--- src/rtl/morph_window.sv ---
// Streaming 3x3 binary morphology (pass / erode / dilate / gradient) over a raster-ordered
// binary image, using two line buffers and a sliding window with neutral out-of-image borders.
module morph_window #(
    parameter int IMG_W = 256,
    parameter int IMG_H = 128
) (
    input  logic                     clock,
    input  logic                     reset,
    input  logic                     sof,
    input  logic                     pixel_valid,
    input  logic                     pixel_in,
    input  logic [1:0]               op,
    output logic                     pixel_out,
    output logic                     out_valid,
    output logic [$clog2(IMG_H)-1:0] out_row,
    output logic [$clog2(IMG_W)-1:0] out_col,
    output logic                     busy,
    output logic                     frame_done
);

    localparam int CW = $clog2(IMG_W);
    localparam int RW = $clog2(IMG_H);
    localparam logic [CW-1:0] COL_LAST = CW'(IMG_W - 1);
    localparam logic [RW-1:0] ROW_LAST = RW'(IMG_H - 1);

    typedef enum logic [1:0] {ST_IDLE, ST_FILL, ST_RUN, ST_DRAIN} state_t;
    typedef enum logic [1:0] {OP_PASS = 2'b00, OP_ERODE = 2'b01,
                              OP_DILATE = 2'b10, OP_GRAD = 2'b11} op_t;

    state_t state, state_nxt;
    op_t    op_q;

    // Coordinates of the next input pixel (line buffer column) and of the next output centre.
    logic [CW-1:0] in_col;
    logic [RW-1:0] in_row;
    logic [CW-1:0] ctr_col;
    logic [RW-1:0] ctr_row;

    logic line0 [IMG_W];
    logic line1 [IMG_W];

    // Window columns, bit 2 = top row, bit 1 = centre row, bit 0 = bottom row.
    logic [2:0] win_l, win_c, tap;

    logic          start, accept, step, emit;
    logic          ctr_last, fill_done, run_done;
    logic [CW-1:0] wr_col;
    logic [2:0]    row_ok;
    logic          col_l_ok, col_r_ok;
    logic          ero, dil, result;

    assign start     = sof & pixel_valid;
    assign accept    = start | (pixel_valid & (state == ST_FILL || state == ST_RUN));
    assign step      = accept | (state == ST_DRAIN);
    assign emit      = !start && ((state == ST_RUN && pixel_valid) || state == ST_DRAIN);
    assign ctr_last  = (ctr_row == ROW_LAST) && (ctr_col == COL_LAST);
    assign fill_done = (state == ST_FILL) && accept && !start
                       && (in_row == RW'(1)) && (in_col == '0);
    assign run_done  = (state == ST_RUN) && accept && !start
                       && (in_row == ROW_LAST) && (in_col == COL_LAST);
    assign busy      = (state != ST_IDLE);

    // A new frame always lands at column 0, even when it cuts an earlier frame short.
    assign wr_col = start ? '0 : in_col;
    assign tap    = {line1[wr_col], line0[wr_col], accept & pixel_in};

    always_comb begin
        // NOTE: every combinational output gets a default first so no path infers a latch.
        state_nxt = state;
        unique case (state)
            ST_IDLE:  state_nxt = ST_IDLE;
            ST_FILL:  if (fill_done) state_nxt = ST_RUN;
            ST_RUN:   if (run_done)  state_nxt = ST_DRAIN;
            ST_DRAIN: if (ctr_last)  state_nxt = ST_IDLE;
            default:  state_nxt = ST_IDLE;
        endcase
        if (start) state_nxt = ST_FILL;
    end

    // Out-of-image neighbours contribute 1 to the AND and 0 to the OR.
    always_comb begin
        row_ok   = {ctr_row != '0, 1'b1, ctr_row != ROW_LAST};
        col_l_ok = (ctr_col != '0);
        col_r_ok = (ctr_col != COL_LAST);
        ero = (&(win_l | ~row_ok) | ~col_l_ok) & (&(win_c | ~row_ok))
              & (&(tap | ~row_ok) | ~col_r_ok);
        dil = ((|(win_l & row_ok)) & col_l_ok) | (|(win_c & row_ok))
              | ((|(tap & row_ok)) & col_r_ok);
        result = win_c[1];
        unique case (op_q)
            OP_PASS:   result = win_c[1];
            OP_ERODE:  result = ero;
            OP_DILATE: result = dil;
            OP_GRAD:   result = dil & ~ero;
            default:   result = win_c[1];
        endcase
    end

    always_ff @(posedge clock or negedge reset) begin
        if (!reset) begin
            state      <= ST_IDLE;
            op_q       <= OP_PASS;
            in_col     <= '0;
            in_row     <= '0;
            ctr_col    <= '0;
            ctr_row    <= '0;
            win_l      <= '0;
            win_c      <= '0;
            pixel_out  <= 1'b0;
            out_valid  <= 1'b0;
            out_row    <= '0;
            out_col    <= '0;
            frame_done <= 1'b0;
        end else begin
            state <= state_nxt;
            if (start) op_q <= op_t'(op);

            if (start) begin
                in_col <= CW'(1);
                in_row <= '0;
            end else if (step) begin
                in_col <= in_col + 1'b1;
                if (in_col == COL_LAST) in_row <= in_row + 1'b1;
            end

            if (step) begin
                win_l <= win_c;
                win_c <= tap;
            end

            if (start) begin
                ctr_col <= '0;
                ctr_row <= '0;
            end else if (emit) begin
                ctr_col <= ctr_col + 1'b1;
                if (ctr_col == COL_LAST) ctr_row <= ctr_row + 1'b1;
            end

            out_valid  <= emit;
            frame_done <= emit && (state == ST_DRAIN) && ctr_last;
            if (emit) begin
                pixel_out <= result;
                out_row   <= ctr_row;
                out_col   <= ctr_col;
            end
        end
    end

    // NOTE: line buffers carry no reset; stale contents only reach border positions,
    // which the neighbour masks above neutralise.
    always_ff @(posedge clock) begin
        if (step) begin
            line1[wr_col] <= line0[wr_col];
            line0[wr_col] <= tap[0];
        end
    end

endmodule

--- config.mk ---
export PLATFORM = ihp-sg13g2
export DESIGN_NAME = morph_window
export DESIGN_NICKNAME = d
export VERILOG_FILES = /design/src/rtl/morph_window.sv
export SDC_FILE = /design/constraint.sdc
export NUM_CORES = 1
export LEC_CHECK = 0
export BUFFER_PORTS_ARGS = -buffer_cell sg13g2_buf_2
export CAP_MARGIN = 20
export CORE_ASPECT_RATIO = 1.25
export CORE_UTILIZATION = 50
export DETAILED_ROUTE_END_ITERATION = 16
export PLACE_DENSITY = 0.66
export RECOVER_POWER = 50
export SKIP_LAST_GASP = 1
export SLEW_MARGIN = 20
export SYNTH_ARGS = -nofsm -noshare
export SYNTH_HDL_FRONTEND = slang
export SYNTH_SLANG_ARGS = --single-unit
--- constraint.sdc ---
create_clock -name clock -period 2.55 [get_ports clock]
set_input_delay 0.3825 -clock clock [delete_from_list [all_inputs] [get_ports clock]]
set_output_delay 0.3825 -clock clock [all_outputs]
set_load 0.1 [all_outputs]
* After elaboration in Yosys (flattened, before gate mapping)
Memories as Yosys holds them, arrays and structs flattened.
Cells that the tools add are included.
W data, S select, Z words.
** Storage, ports and cells
- Bits in registers :: 58
- Latch bits :: 0
- Word-level logic and storage cells :: 113
- Memory bits (writable) :: 512
- Output and inout bits :: 19
- Memories :: 2
- ROM bits :: 0
- Input bits :: 7
** Cells by class
- Multiplexer cells :: 19
- Bitwise operators :: 24
- Add/subtract/negate cells :: 4
- Divide/modulo/power cells :: 0
- Shifts and indexed selects :: 0
- Equal/unequal tests :: 16
- $mul :: 0
- Reductions and logical operators :: 35
- Magnitude comparators :: 0
** Memories
- line0 :: words 256, width 1, rd ports 1, clocked after Yosys merged registers in 0, wr ports 1, RTL line 39 : logic line0 [IMG_W];
- line1 :: words 256, width 1, rd ports 1, clocked after Yosys merged registers in 0, wr ports 1, RTL line 40 : logic line1 [IMG_W];
** Operators by type and width (number)
- $mux W7 :: 6
- $mux W8 :: 5
- $add A8 B1 Y8 const B :: 2
- $eq A8 B8 Y1 const B :: 2
- $add A7 B1 Y7 const B :: 2
- $eq A7 B7 Y1 const B :: 2
- $logic_and A1 B1 Y1 :: 13
- $reduce_and A3 Y1 :: 4
- $reduce_bool A2 Y1 :: 5
- $and A3 B3 Y3 :: 3
- $ne A3 B3 Y1 const B :: 3
- $or A3 B3 Y3 :: 3
- $reduce_or A3 Y1 :: 3
- $and A1 B1 Y1 :: 8
- $eq A2 B2 Y1 const B :: 4
- $logic_not A8 Y1 :: 1
- $mux W2 :: 4
- $ne A8 B8 Y1 const B :: 1
- $pmux W2 S4 :: 1
- $reduce_bool A8 Y1 :: 1
- $eq A7 B1 Y1 const B :: 1
- $ne A7 B7 Y1 const B :: 1
- $reduce_bool A7 Y1 :: 1
- $or A1 B1 Y1 :: 6
- other kinds (9) :: 16

* Longest topological paths before layout
Gate-level depths: netlist of the first run.
- Word-level depth :: 12
- Depth in mapped cells :: 17
- Mapped depth without buffers :: 10

* Worst setup path after synthesis of the first run
No wires, ideal clock.
- Path type :: in2reg
- From :: in pixel_valid
- To :: reg pixel_out
- Buffers on the path :: 6
- Cell stages on the path :: 16
- Setup time :: 0.124 ns
- Path slack :: 0.580 ns
- Data arrival time :: 1.846 ns
- Cell sequence :: buf_4 > and2_1 > buf_8 > buf_16 > buf_8 > buf_16 > buf_8 > nor3_2 > nand4_1 > nor4_1 > a221oi_1 > a21oi_1 > a21oi_2 > a221oi_1 > nor4_1 > or4_1
** On the way
- Word-level cells in the longest chain between the ends :: 10
- Elaborated cells between the ends (all ways) :: 22
- Those cells by class :: mux (2); bitwise (12); reduce/logical (6); memory (2)
** RTL lines
- start, declared :: RTL line 10 : input logic pixel_valid,
- $and A1 B1 Y1 (on tied branches) :: RTL line 52, 53
- $mux W8 or $or A1 B1 Y1 (tied branches) :: RTL line 64, 53
- $mem_v2 Z256 W1 (tied with other cells)
- $or A3 B3 Y3 :: RTL line 86 : & (&(tap | ~row_ok) | ~col_r_ok);
- $reduce_and A3 Y1 :: RTL line 86
- $or A1 B1 Y1 :: RTL line 86
- $and A1 B1 Y1 :: RTL line 86
- $not A1 Y1 :: RTL line 94 : OP_GRAD: result = dil & ~ero;
- $and A1 B1 Y1 :: RTL line 94
- $pmux W1 S4 :: RTL line 90 : unique case (op_q)
- end signal, assigned :: RTL line 142 : pixel_out <= result;
- end, declared :: RTL line 13 : output logic pixel_out,
Parallel ways exist; a longest one is shown, timed or not.
A chain may end at the register's enable or synchronous reset.

* Final worst setup path of the first run
- From :: reg in_col[0]
- To :: mem line1[145]
** On the way
- Word-level cells in the longest chain between the ends :: 2
** RTL lines
- start, declared :: RTL line 34 : logic [CW-1:0] in_col;
- start signal, assigned :: RTL line 122 : in_col <= in_col + 1'b1;
- $mux W8 * :: RTL line 64 : assign wr_col = start ? '0 : in_col;
- $mem_v2 Z256 W1
- end, declared :: RTL line 40
Every way passes the cells marked *; elsewhere a longest branch is shown, timed or not.

==> results_dict.tcl, run 1 <==
set metrics [dict create \
    synth_comb_area_leader "simple AND/OR/NAND/NOR gates" \
    cp-start-kind "register" \
    die_w_um 326.5 \
    wire_per_inst_um 33.87 \
    cp-startpoint "in_col[0]" \
    drv_fanout 1 \
    cts-root-buf "buf_16" \
    synth_seq_cells 570 \
    r2r_end "line1[145]" \
    reg2regPathDepth 16 \
    yosysTopAreaCell "dfrbpq_1" \
    cts_buffers 89 \
    drt_first_pass_iters 5 \
    globalRouteOverflowTotal 0 \
    yosys.cell_types.count 40 \
    syn_area_um2 53120 \
    synth_compound_gate_area_share 0.1305 \
    path_clk_slew_ns 0.03 \
    grt_pass1_vias 24080 \
    area_growth_pct 17.07 \
    yosys.area_share.simple 0.1615 \
    antenna_found_initial 0 \
    drt_iter0_drc 1839 \
    worst_pin_slew_ns 0.5004 \
    slew_headroom 0.8004 \
    violations "fanout limit" \
    ioPinCount 26 \
    clk_path_buf_depth 3 \
    r2r-start "in_col[0]" \
    cts.sinks 570 \
    die_area_um2 130400 \
    yosysSeqAreaShare 0.5257 \
    drv_slew 0 \
    grt_max_degree 17 \
    route.antenna.remaining_nets 0 \
    fin_skew_ns 0.01415 \
    maxCapViolations 0 \
    worst_setup_path_end_kind "register" \
    r2r_slack_ns 0.08 \
    place_inst 3646 \
    fmax_mhz 404.9 \
    portBuffers 25 \
    setup_viol 0 \
    p_leak_uw 3.076 \
    synth_top_area_frac 0.5257 \
    synth_cells 2959 \
    worstSetupEndpoint "line1[145]" \
    critPathKind "reg2reg" \
    row_count 96 \
    grt_usage 0.1249 \
    drc 0 \
    grt_pass1_wl_um 185700 \
    yosysWarnings 1 \
    cp_max_fo 8 \
    synthXorXnorAreaFrac 0.004373 \
    status "finished, violations left" \
    drt_wl_total_um 126900 \
    nWellTaps 0 \
    start_util 0.5032 \
    period_needed_ns 2.470 \
    crit_arrival_ns 2.66 \
    nets 3745 \
    avgViaCountPerCell 6.489 \
    dp_hpwl_um 98560 \
    drive_gt1_frac 0.07690 \
    fin_crit_sh 0.9686 \
    post_cts_hold_buffer_count 0 \
    holdWs_ns 0.2253 \
    clk_latency_ns 0.34 \
    insertedDiodeCount 0 \
    hp-class "in2reg" \
    synthTopCellsByArea "dfrbpq_1, mux2_1, nand2_1, o21ai_1, buf_8" \
    post_synth.cell_area_avg_um2 17.95 \
    vias 24300 \
    timing_hold_violations_final 0 \
    h-tree-depth 4 \
    core_area_um2 105600 \
    cts_tree "built" \
    cellPowerDensity_nw_per_um2 407.0 \
    rsz0062_at_grt "false" \
    gp_congestion 0.5630 \
    synthMuxAreaShare 0.1043 \
    die_h_um 399.4 \
    ir_worst_vdd_uv 13260 \
    fin_cells 3745 \
    crit_required_ns 2.74 \
]
-- cell usage in the layout (no fill, tap or decap), types with 63 or more instances in the layout --
cell type  netlist  final
nand3_1         64     64
nand2_1        582    581
buf_1          104    302
dfrbpq_1       570    568
a22oi_1         75     75
o21ai_1        456    456
a221oi_1        63     63
nor2_1         160    160
tiehi            1    512
buf_16           4     99
mux2_1         255    255
a21oi_1         86     85
buf_2           73     73
-- power by group --
part,internal (uW),total (uW),switching [uW]
clock network,5580,8370,2790
logic,1820,4440,2620
registers,12400,12500,114
total,19800,25300,5520
-- routing by layer --
metal,wire [um],track usage
Metal2,63680,0.3157
Metal5,85,0
Metal4,11080,0.01659
Metal3,52010,0.1821
-- worst max-delay path, cell delays in order (launching register included) --
cell and delay [ns]:
dfrbpq_2 0.24, buf_4 0.15, inv_4 0.08, buf_1 0.14, buf_1 0.14, a221oi_1 0.33, o21ai_1 0.14, buf_2 0.10
nand3b_1 0.05, a22oi_1 0.10, nor4_2 0.19, nand3_1 0.16, buf_1 0.10, buf_4 0.11, buf_8 0.10, buf_1 0.09
o21ai_1 0.10
-- state kept, by name (all words and copies together), names as in the netlist --
signal / cells
in_col: 8
state: 2
pixel_out: 1
line0: 256
ctr_col: 8
frame_done: 1
win_l: 3
out_row: 7
in_row: 7
out_valid: 1
ctr_row: 7
line1: 256
win_c: 3
op_q: 2
out_col: 8
-- cell type report --
type / count / area (um^2)
clock buffer: 98 / 4445
fill: 5468 / 43370
inverter: 43 / 241.3
multi-input combinational: 2060 / 21310
sequential: 570 / 27930
tie: 512 / 3716
timing repair buffer: 462 / 4547
-- logic make-up (layout without fill, tap and decap cells) --
| group | Yosys count | count (layout) |
|---|---|---|
| and+or+nand+nor | 1063 | 1063 |
| DFF | 570 | 570 |
| AOI/OAI and AO/OA | 702 | 702 |
| other | 1 | 512 |
| buffers and inverters | 328 | 603 |
| xor gates and xnor gates | 16 | 16 |
| muxes | 279 | 279 |
-- what timing repair did --
action	4_1_cts	5_1_grt
gates resized for setup	4	14
endpoints found under the setup margin	20	250
cloned	0	0
pin swaps	1	8
setup buffers	0	1
-- synth_stat cells (all sizes together) --
cell and count:
a21o 19, a21oi 89, a221oi 63, a22oi 75
and2 48, and3 5, and4 10, buf 285
dfrbpq 570, inv 43, mux2 255, mux4 24
nand2 586, nand2b 59, nand3 64, nand3b 11
nand4 13, nor2 164, nor2b 33, nor3 30
nor4 17, o21ai 456, or2 17, or3 5
or4 1, tiehi 1, xnor2 10, xor2 6
-- through the flow --
| step | setup slack [ns] | power [uW] | util | instance area, um^2 | setup TNS [ns] |
|---|---|---|---|---|---|
| after global routing | 0.006503 | 25940 | 0.5891 | 62180 | 0 |
| after detailed placement | -0.1841 | 16920 | 0.5486 | 57910 | -23.49 |
| after CTS | 0.02725 | 25240 | 0.5908 | 62360 | 0 |
| after floorplan | 0.5799 | 15460 | - | 56830 | 0 |
| final | 0.08011 | 25310 | 0.5891 | 62180 | 0 |
| after global placement | -0.1480 | 16890 | 0.5486 | 57910 | -14.22 |
-- worst min-delay path by stage --
stage,startpoint,end,slack [ns],depth (start not counted)
after floorplan,line0[233],line0[233],0.26,2
after global placement,line1[217],line1[217],0.27,2
after detailed placement,line0[111],line0[111],0.27,2
after CTS,op[0],op_q[0],0.17,3
after global routing,op[0],op_q[0],0.19,3
final,op[0],op_q[0],0.23,3
(Power assumes the default switching activity.)
==> inputs of run 2 (changes only) <==
--- a/config.mk
+++ b/config.mk
@@ -5,7 +5,7 @@
 export SDC_FILE = /design/constraint.sdc
 export NUM_CORES = 1
 export LEC_CHECK = 0
-export BUFFER_PORTS_ARGS = -buffer_cell sg13g2_buf_2
+export BUFFER_PORTS_ARGS = -buffer_cell sg13g2_buf_1
 export CAP_MARGIN = 20
 export CORE_ASPECT_RATIO = 1.25
 export CORE_UTILIZATION = 50
==> results_dict.tcl, run 2 (synthesis gave the netlist of run 1 again) <==
set metrics [dict create \
    hp-start "op[0]" \
    crit_arrival_ns 2.67 \
    fin_crit_sh 0.9648 \
    start_util 0.5032 \
    r2r_slack_ns 0.09 \
    layout_commonest_cell "nand2_1" \
    die_w_um 326.5 \
    die_area_um2 130400 \
    violations "fanout limit" \
    nWellTaps 0 \
    timing_hold_violations_final 0 \
    drt_wl_total_um 125700 \
    clk_path_buf_depth 3 \
    antenna_found_initial 0 \
    dp_hpwl_um 98430 \
    avgViaCountPerCell 6.489 \
    path_clk_slew_ns 0.03 \
    cts.sinks 570 \
    cts_buffers 89 \
    cts-root-buf "buf_16" \
    globalRouteOverflowTotal 0 \
    wire_per_inst_um 33.47 \
    drt_iter0_drc 2237 \
    fmax_mhz 406.5 \
    dp_slack_ns -0.1047 \
    layout_common_cells "nand2_1, dfrbpq_1, tiehi" \
    slowest_stage "dfrbpq_2" \
    filler_cell_count 5402 \
    fin_cells 3756 \
    worst_pin_slew_ns 0.5577 \
    holdPathEnd "op_q[0]" \
    r2r-start "in_col[1]" \
    cp_max_fo 8 \
    drc 0 \
    r2r_end "line1[54]" \
    nets 3756 \
    gp_congestion 0.5435 \
    insertedDiodeCount 0 \
    place_area_um2 57850 \
    vias 24370 \
    reg2regPathDepth 13 \
    hp-class "in2reg" \
    fin_ws_ns 0.08986 \
    drt_first_pass_iters 5 \
    fin_skew_ns 0.01187 \
    ir_worst_vdd_uv 13780 \
    crit_required_ns 2.76 \
    grt_pass1_vias 23840 \
    min_path_cells 3 \
    slew_headroom 0.7776 \
    status "finished, violations left" \
    portBuffers 25 \
    die_h_um 399.4 \
    crit_chain "buf_1 -> nor2b_1 -> buf_2 -> a22oi_1 -> a21oi_1 -> o21ai_1 -> nand3_1 -> a22oi_1 -> nor4_2 -> and3_2 -> buf_2 -> buf_1 -> mux2_1" \
    cp_top_family "simple AND/OR/NAND/NOR gates" \
    grt_pass1_wl_um 184800 \
    place_inst 3657 \
    worst-path-buf-inv 4 \
    core_area_um2 105600 \
    h-tree-depth 4 \
    maxCapViolations 0 \
    cp-start-kind "register" \
    rsz0062_at_grt "false" \
    p_leak_uw 3.088 \
    drive_gt1_frac 0.07455 \
    critPathKind "reg2reg" \
    ioPinCount 26 \
    clk_latency_ns 0.34 \
    worst_setup_path_end_kind "register" \
    setup_viol 0 \
    cts_tree "built" \
    drv_slew 0 \
    post_cts_hold_buffer_count 0 \
    grt_usage 0.1241 \
    drv_fanout 1 \
    grt_max_degree 17 \
    holdWs_ns 0.2293 \
    row_count 96 \
    cellPowerDensity_nw_per_um2 404.5 \
    period_needed_ns 2.460 \
    max_stage_delay_ns 0.24 \
    area_growth_pct 17.11 \
    stdcell_area_um2 62210 \
    top_regs "line0 (256), line1 (256)" \
    route.antenna.remaining_nets 0 \
]
## run 2: cell count changes in the layout (fill, tap and decap cells not counted), sizes merged
cell  delta
buf     +11
## run 2: worst register-to-register path, stage delays in order (launching register included)
cell and delay (ns):
dfrbpq_2 0.24, buf_1 0.17, nor2b_1 0.15, buf_2 0.19, a22oi_1 0.19, a21oi_1 0.14
o21ai_1 0.14, nand3_1 0.11, a22oi_1 0.11, nor4_2 0.21, and3_2 0.24, buf_2 0.17
buf_1 0.16, mux2_1 0.12
## run 2: area by class of cell
type / count / area (um^2) / area share
sequential: 570 / 27930 / 0.4489
multi-input combinational: 2060 / 21300 / 0.3424
inverter: 43 / 241.3 / 0.003879
timing repair buffer: 473 / 4580 / 0.07362
tie: 512 / 3716 / 0.05973
clock buffer: 98 / 4445 / 0.07146
## run 2: stage by stage
stage / power [uW] / util / setup TNS [ns]
final: 25160 / 0.5893 / 0
after global routing: 25790 / 0.5893 / 0
after CTS: 25100 / 0.5902 / 0
after detailed placement: 16800 / 0.5480 / -12.32
after global placement: 16750 / 0.5479 / -7.215
after floorplan: 15460 / - / 0
## run 2: repair_timing
action                                  in CTS  in global routing
endpoints found under the setup margin     228                243
setup buffers                                0                  1
pin swaps                                    0                  4
resized for setup                            3                 15
## run 2: layer usage
metal / global-route usage / routed length [um]
Metal5: 0 / 116
Metal4: 0.01047 / 10640
Metal3: 0.1816 / 51800
Metal2: 0.3191 / 63160
## run 2: report_power, final
part / switching, uW / total (uW) / internal, uW
sequential: 105 / 12500 / 12400
combinational: 2610 / 4320 / 1710
clock: 2770 / 8350 / 5580
## run 2: worst max path at each step
stage                start          to  slack, ns  depth (start not counted)
6_report         in_col[1]   line1[54]       0.09                         13
4_1_cts          in_col[0]   line1[82]     0.0002                         17
3_3_place_gp           sof   pixel_out      -0.09                         15
5_1_grt          in_col[0]  line1[136]      0.005                         16
2_1_floorplan  pixel_valid   pixel_out       0.58                         16
3_5_place_dp           sof    line1[4]      -0.10                         16
==> inputs of run 3 (changes only) <==
--- a/config.mk
+++ b/config.mk
@@ -9,6 +9,7 @@
 export CAP_MARGIN = 20
 export CORE_ASPECT_RATIO = 1.25
 export CORE_UTILIZATION = 50
+export CTS_BUF_LIST = sg13g2_buf_4
 export DETAILED_ROUTE_END_ITERATION = 16
 export PLACE_DENSITY = 0.66
 export RECOVER_POWER = 50
==> results_dict.tcl, run 3 (synthesis gave the netlist of run 1 again) <==
set metrics [dict create \
    stdcell_area_um2 59930 \
    setup_viol 0 \
    fin_ws_ns 0.1199 \
    area_growth_pct 12.83 \
    nWellTaps 0 \
    cellPowerDensity_nw_per_um2 344.9 \
    fin_crit_sh 0.9530 \
    place_area_um2 57850 \
    p_total_uw 20670 \
    dp_hpwl_um 98430 \
    hp-class "in2reg" \
    globalRouteOverflowTotal 0 \
    fin_skew_ns 0.03208 \
    grt_usage 0.1235 \
    drv_fanout 1 \
    layout_common_cells "nand2_1, dfrbpq_1, tiehi" \
    slew_headroom 0.7871 \
    top_regs "line0 (256), line1 (256)" \
    holdWs_ns 0.09055 \
    die_area_um2 130400 \
    worst_pin_slew_ns 0.5337 \
    critPathKind "reg2reg" \
    layout_commonest_cell "nand2_1" \
    clk_latency_ns 0.51 \
    grt_pass1_wl_um 184000 \
    drc 0 \
    row_count 96 \
    drt_first_pass_iters 7 \
    cts-root-buf "buf_4" \
    violations "fanout limit" \
    insertedDiodeCount 0 \
    timing_hold_violations_final 0 \
    route.antenna.remaining_nets 0 \
    core_area_um2 105600 \
    wl_metal4_um 11660 \
    grt_pass1_vias 23970 \
    portBuffers 25 \
    ir_worst_vdd_uv 12710 \
    die_w_um 326.5 \
    drt_iter0_drc 2149 \
    rsz0062_at_grt "true" \
    cts.sinks 570 \
    start_util 0.5032 \
    wl_metal2_um 61980 \
    h-tree-depth 4 \
    nets 3780 \
    path_clk_slew_ns 0.05 \
    period_needed_ns 2.430 \
    grt_max_degree 17 \
    crit_required_ns 2.91 \
    cts_tree "built" \
    status "finished, violations left" \
    fmax_mhz 411.5 \
    wire_per_inst_um 32.66 \
    avgViaCountPerCell 6.378 \
    r2r_slack_ns 0.12 \
    ioPinCount 26 \
    clk_path_buf_depth 3 \
    crit_arrival_ns 2.79 \
    vias 24460 \
    cts_buffers 113 \
    die_h_um 399.4 \
    postCtsSetupRepairBufs 0 \
    wl_metal3_um 51430 \
    drv_slew 0 \
    gp_congestion 0.5435 \
    maxCapViolations 0 \
    worst_setup_path_end_kind "register" \
    drt_wl_total_um 125300 \
    p_leak_uw 3.131 \
    cp_max_fo 8 \
    drive_gt1_frac 0.08840 \
    dp_slack_ns -0.1047 \
    antenna_found_initial 1 \
    cp-start-kind "register" \
]
[run 3: cell count changes in the layout (fill, tap and decap cells not counted), sizes merged]
cell,previous run,this run
buf,571,585
inv,43,107
dlygate4sd3,0,1
[run 3: timing repair]
action | 4_1_cts | 5_1_grt
pin swaps | 0 | 4
endpoints found under the setup margin | 229 | 238
resized for setup | 3 | 11
hold buffers | 0 | 1
hold endpoints to repair | 0 | 1
[run 3: layer usage]
metal   vias to the layer above  share of wire  GRT usage
Metal5                        -         0.0016          0
Metal4                       27          0.093    0.01307
Metal3                     1215           0.41     0.1804
Metal2                    11370           0.49     0.3149
Metal1                    11850              -          -
[run 3: worst max-delay path: stages, from the launching register on]
cell,delay [ns]
dfrbpq_2,0.24
buf_1,0.15
nor2b_1,0.14
buf_2,0.18
a22oi_1,0.17
a21oi_1,0.14
o21ai_1,0.16
nand3_1,0.11
a22oi_1,0.11
nor4_2,0.20
nand3_1,0.15
buf_4,0.17
buf_1,0.19
o21ai_1,0.16
[run 3: final timing paths]
kind                            start    endpoint  cells after the start
max                         in_col[1]  line1[236]                     13
min                             op[1]     op_q[1]                      2
max reg2reg                 in_col[1]  line1[236]                     13
min reg2reg                line0[174]  line0[174]                      2
max in group asynchronous       reset  out_col[4]                      4
min in group asynchronous       reset  ctr_row[0]                      1
[run 3: area by class of cell]
cell class                 instances  area [um^2]
fill                            5657        45620
sequential                       570        27930
tie                              512         3716
timing repair buffer             473         4708
clock buffer                     113         1640
multi-input combinational       2060        21310
clock inverter                    64        390.1
inverter                          43        241.3
[run 3: power breakdown]
group | internal (uW) | total (uW) | switching (uW)
clock network | 1720 | 3940 | 2210
logic | 1710 | 4310 | 2600
registers | 12300 | 12400 | 104
[run 3: per-stage QoR]
| step | util | std cells | TNS, ns |
|---|---|---|---|
| 2_1_floorplan | - | 3470 | 0 |
| 3_3_place_gp | 0.5479 | 3655 | -7.215 |
| 3_5_place_dp | 0.5480 | 3657 | -12.32 |
| 4_1_cts | 0.5673 | 3834 | 0 |
| 5_1_grt | 0.5678 | 3835 | -0.03855 |
| 6_report | 0.5678 | 3835 | 0 |
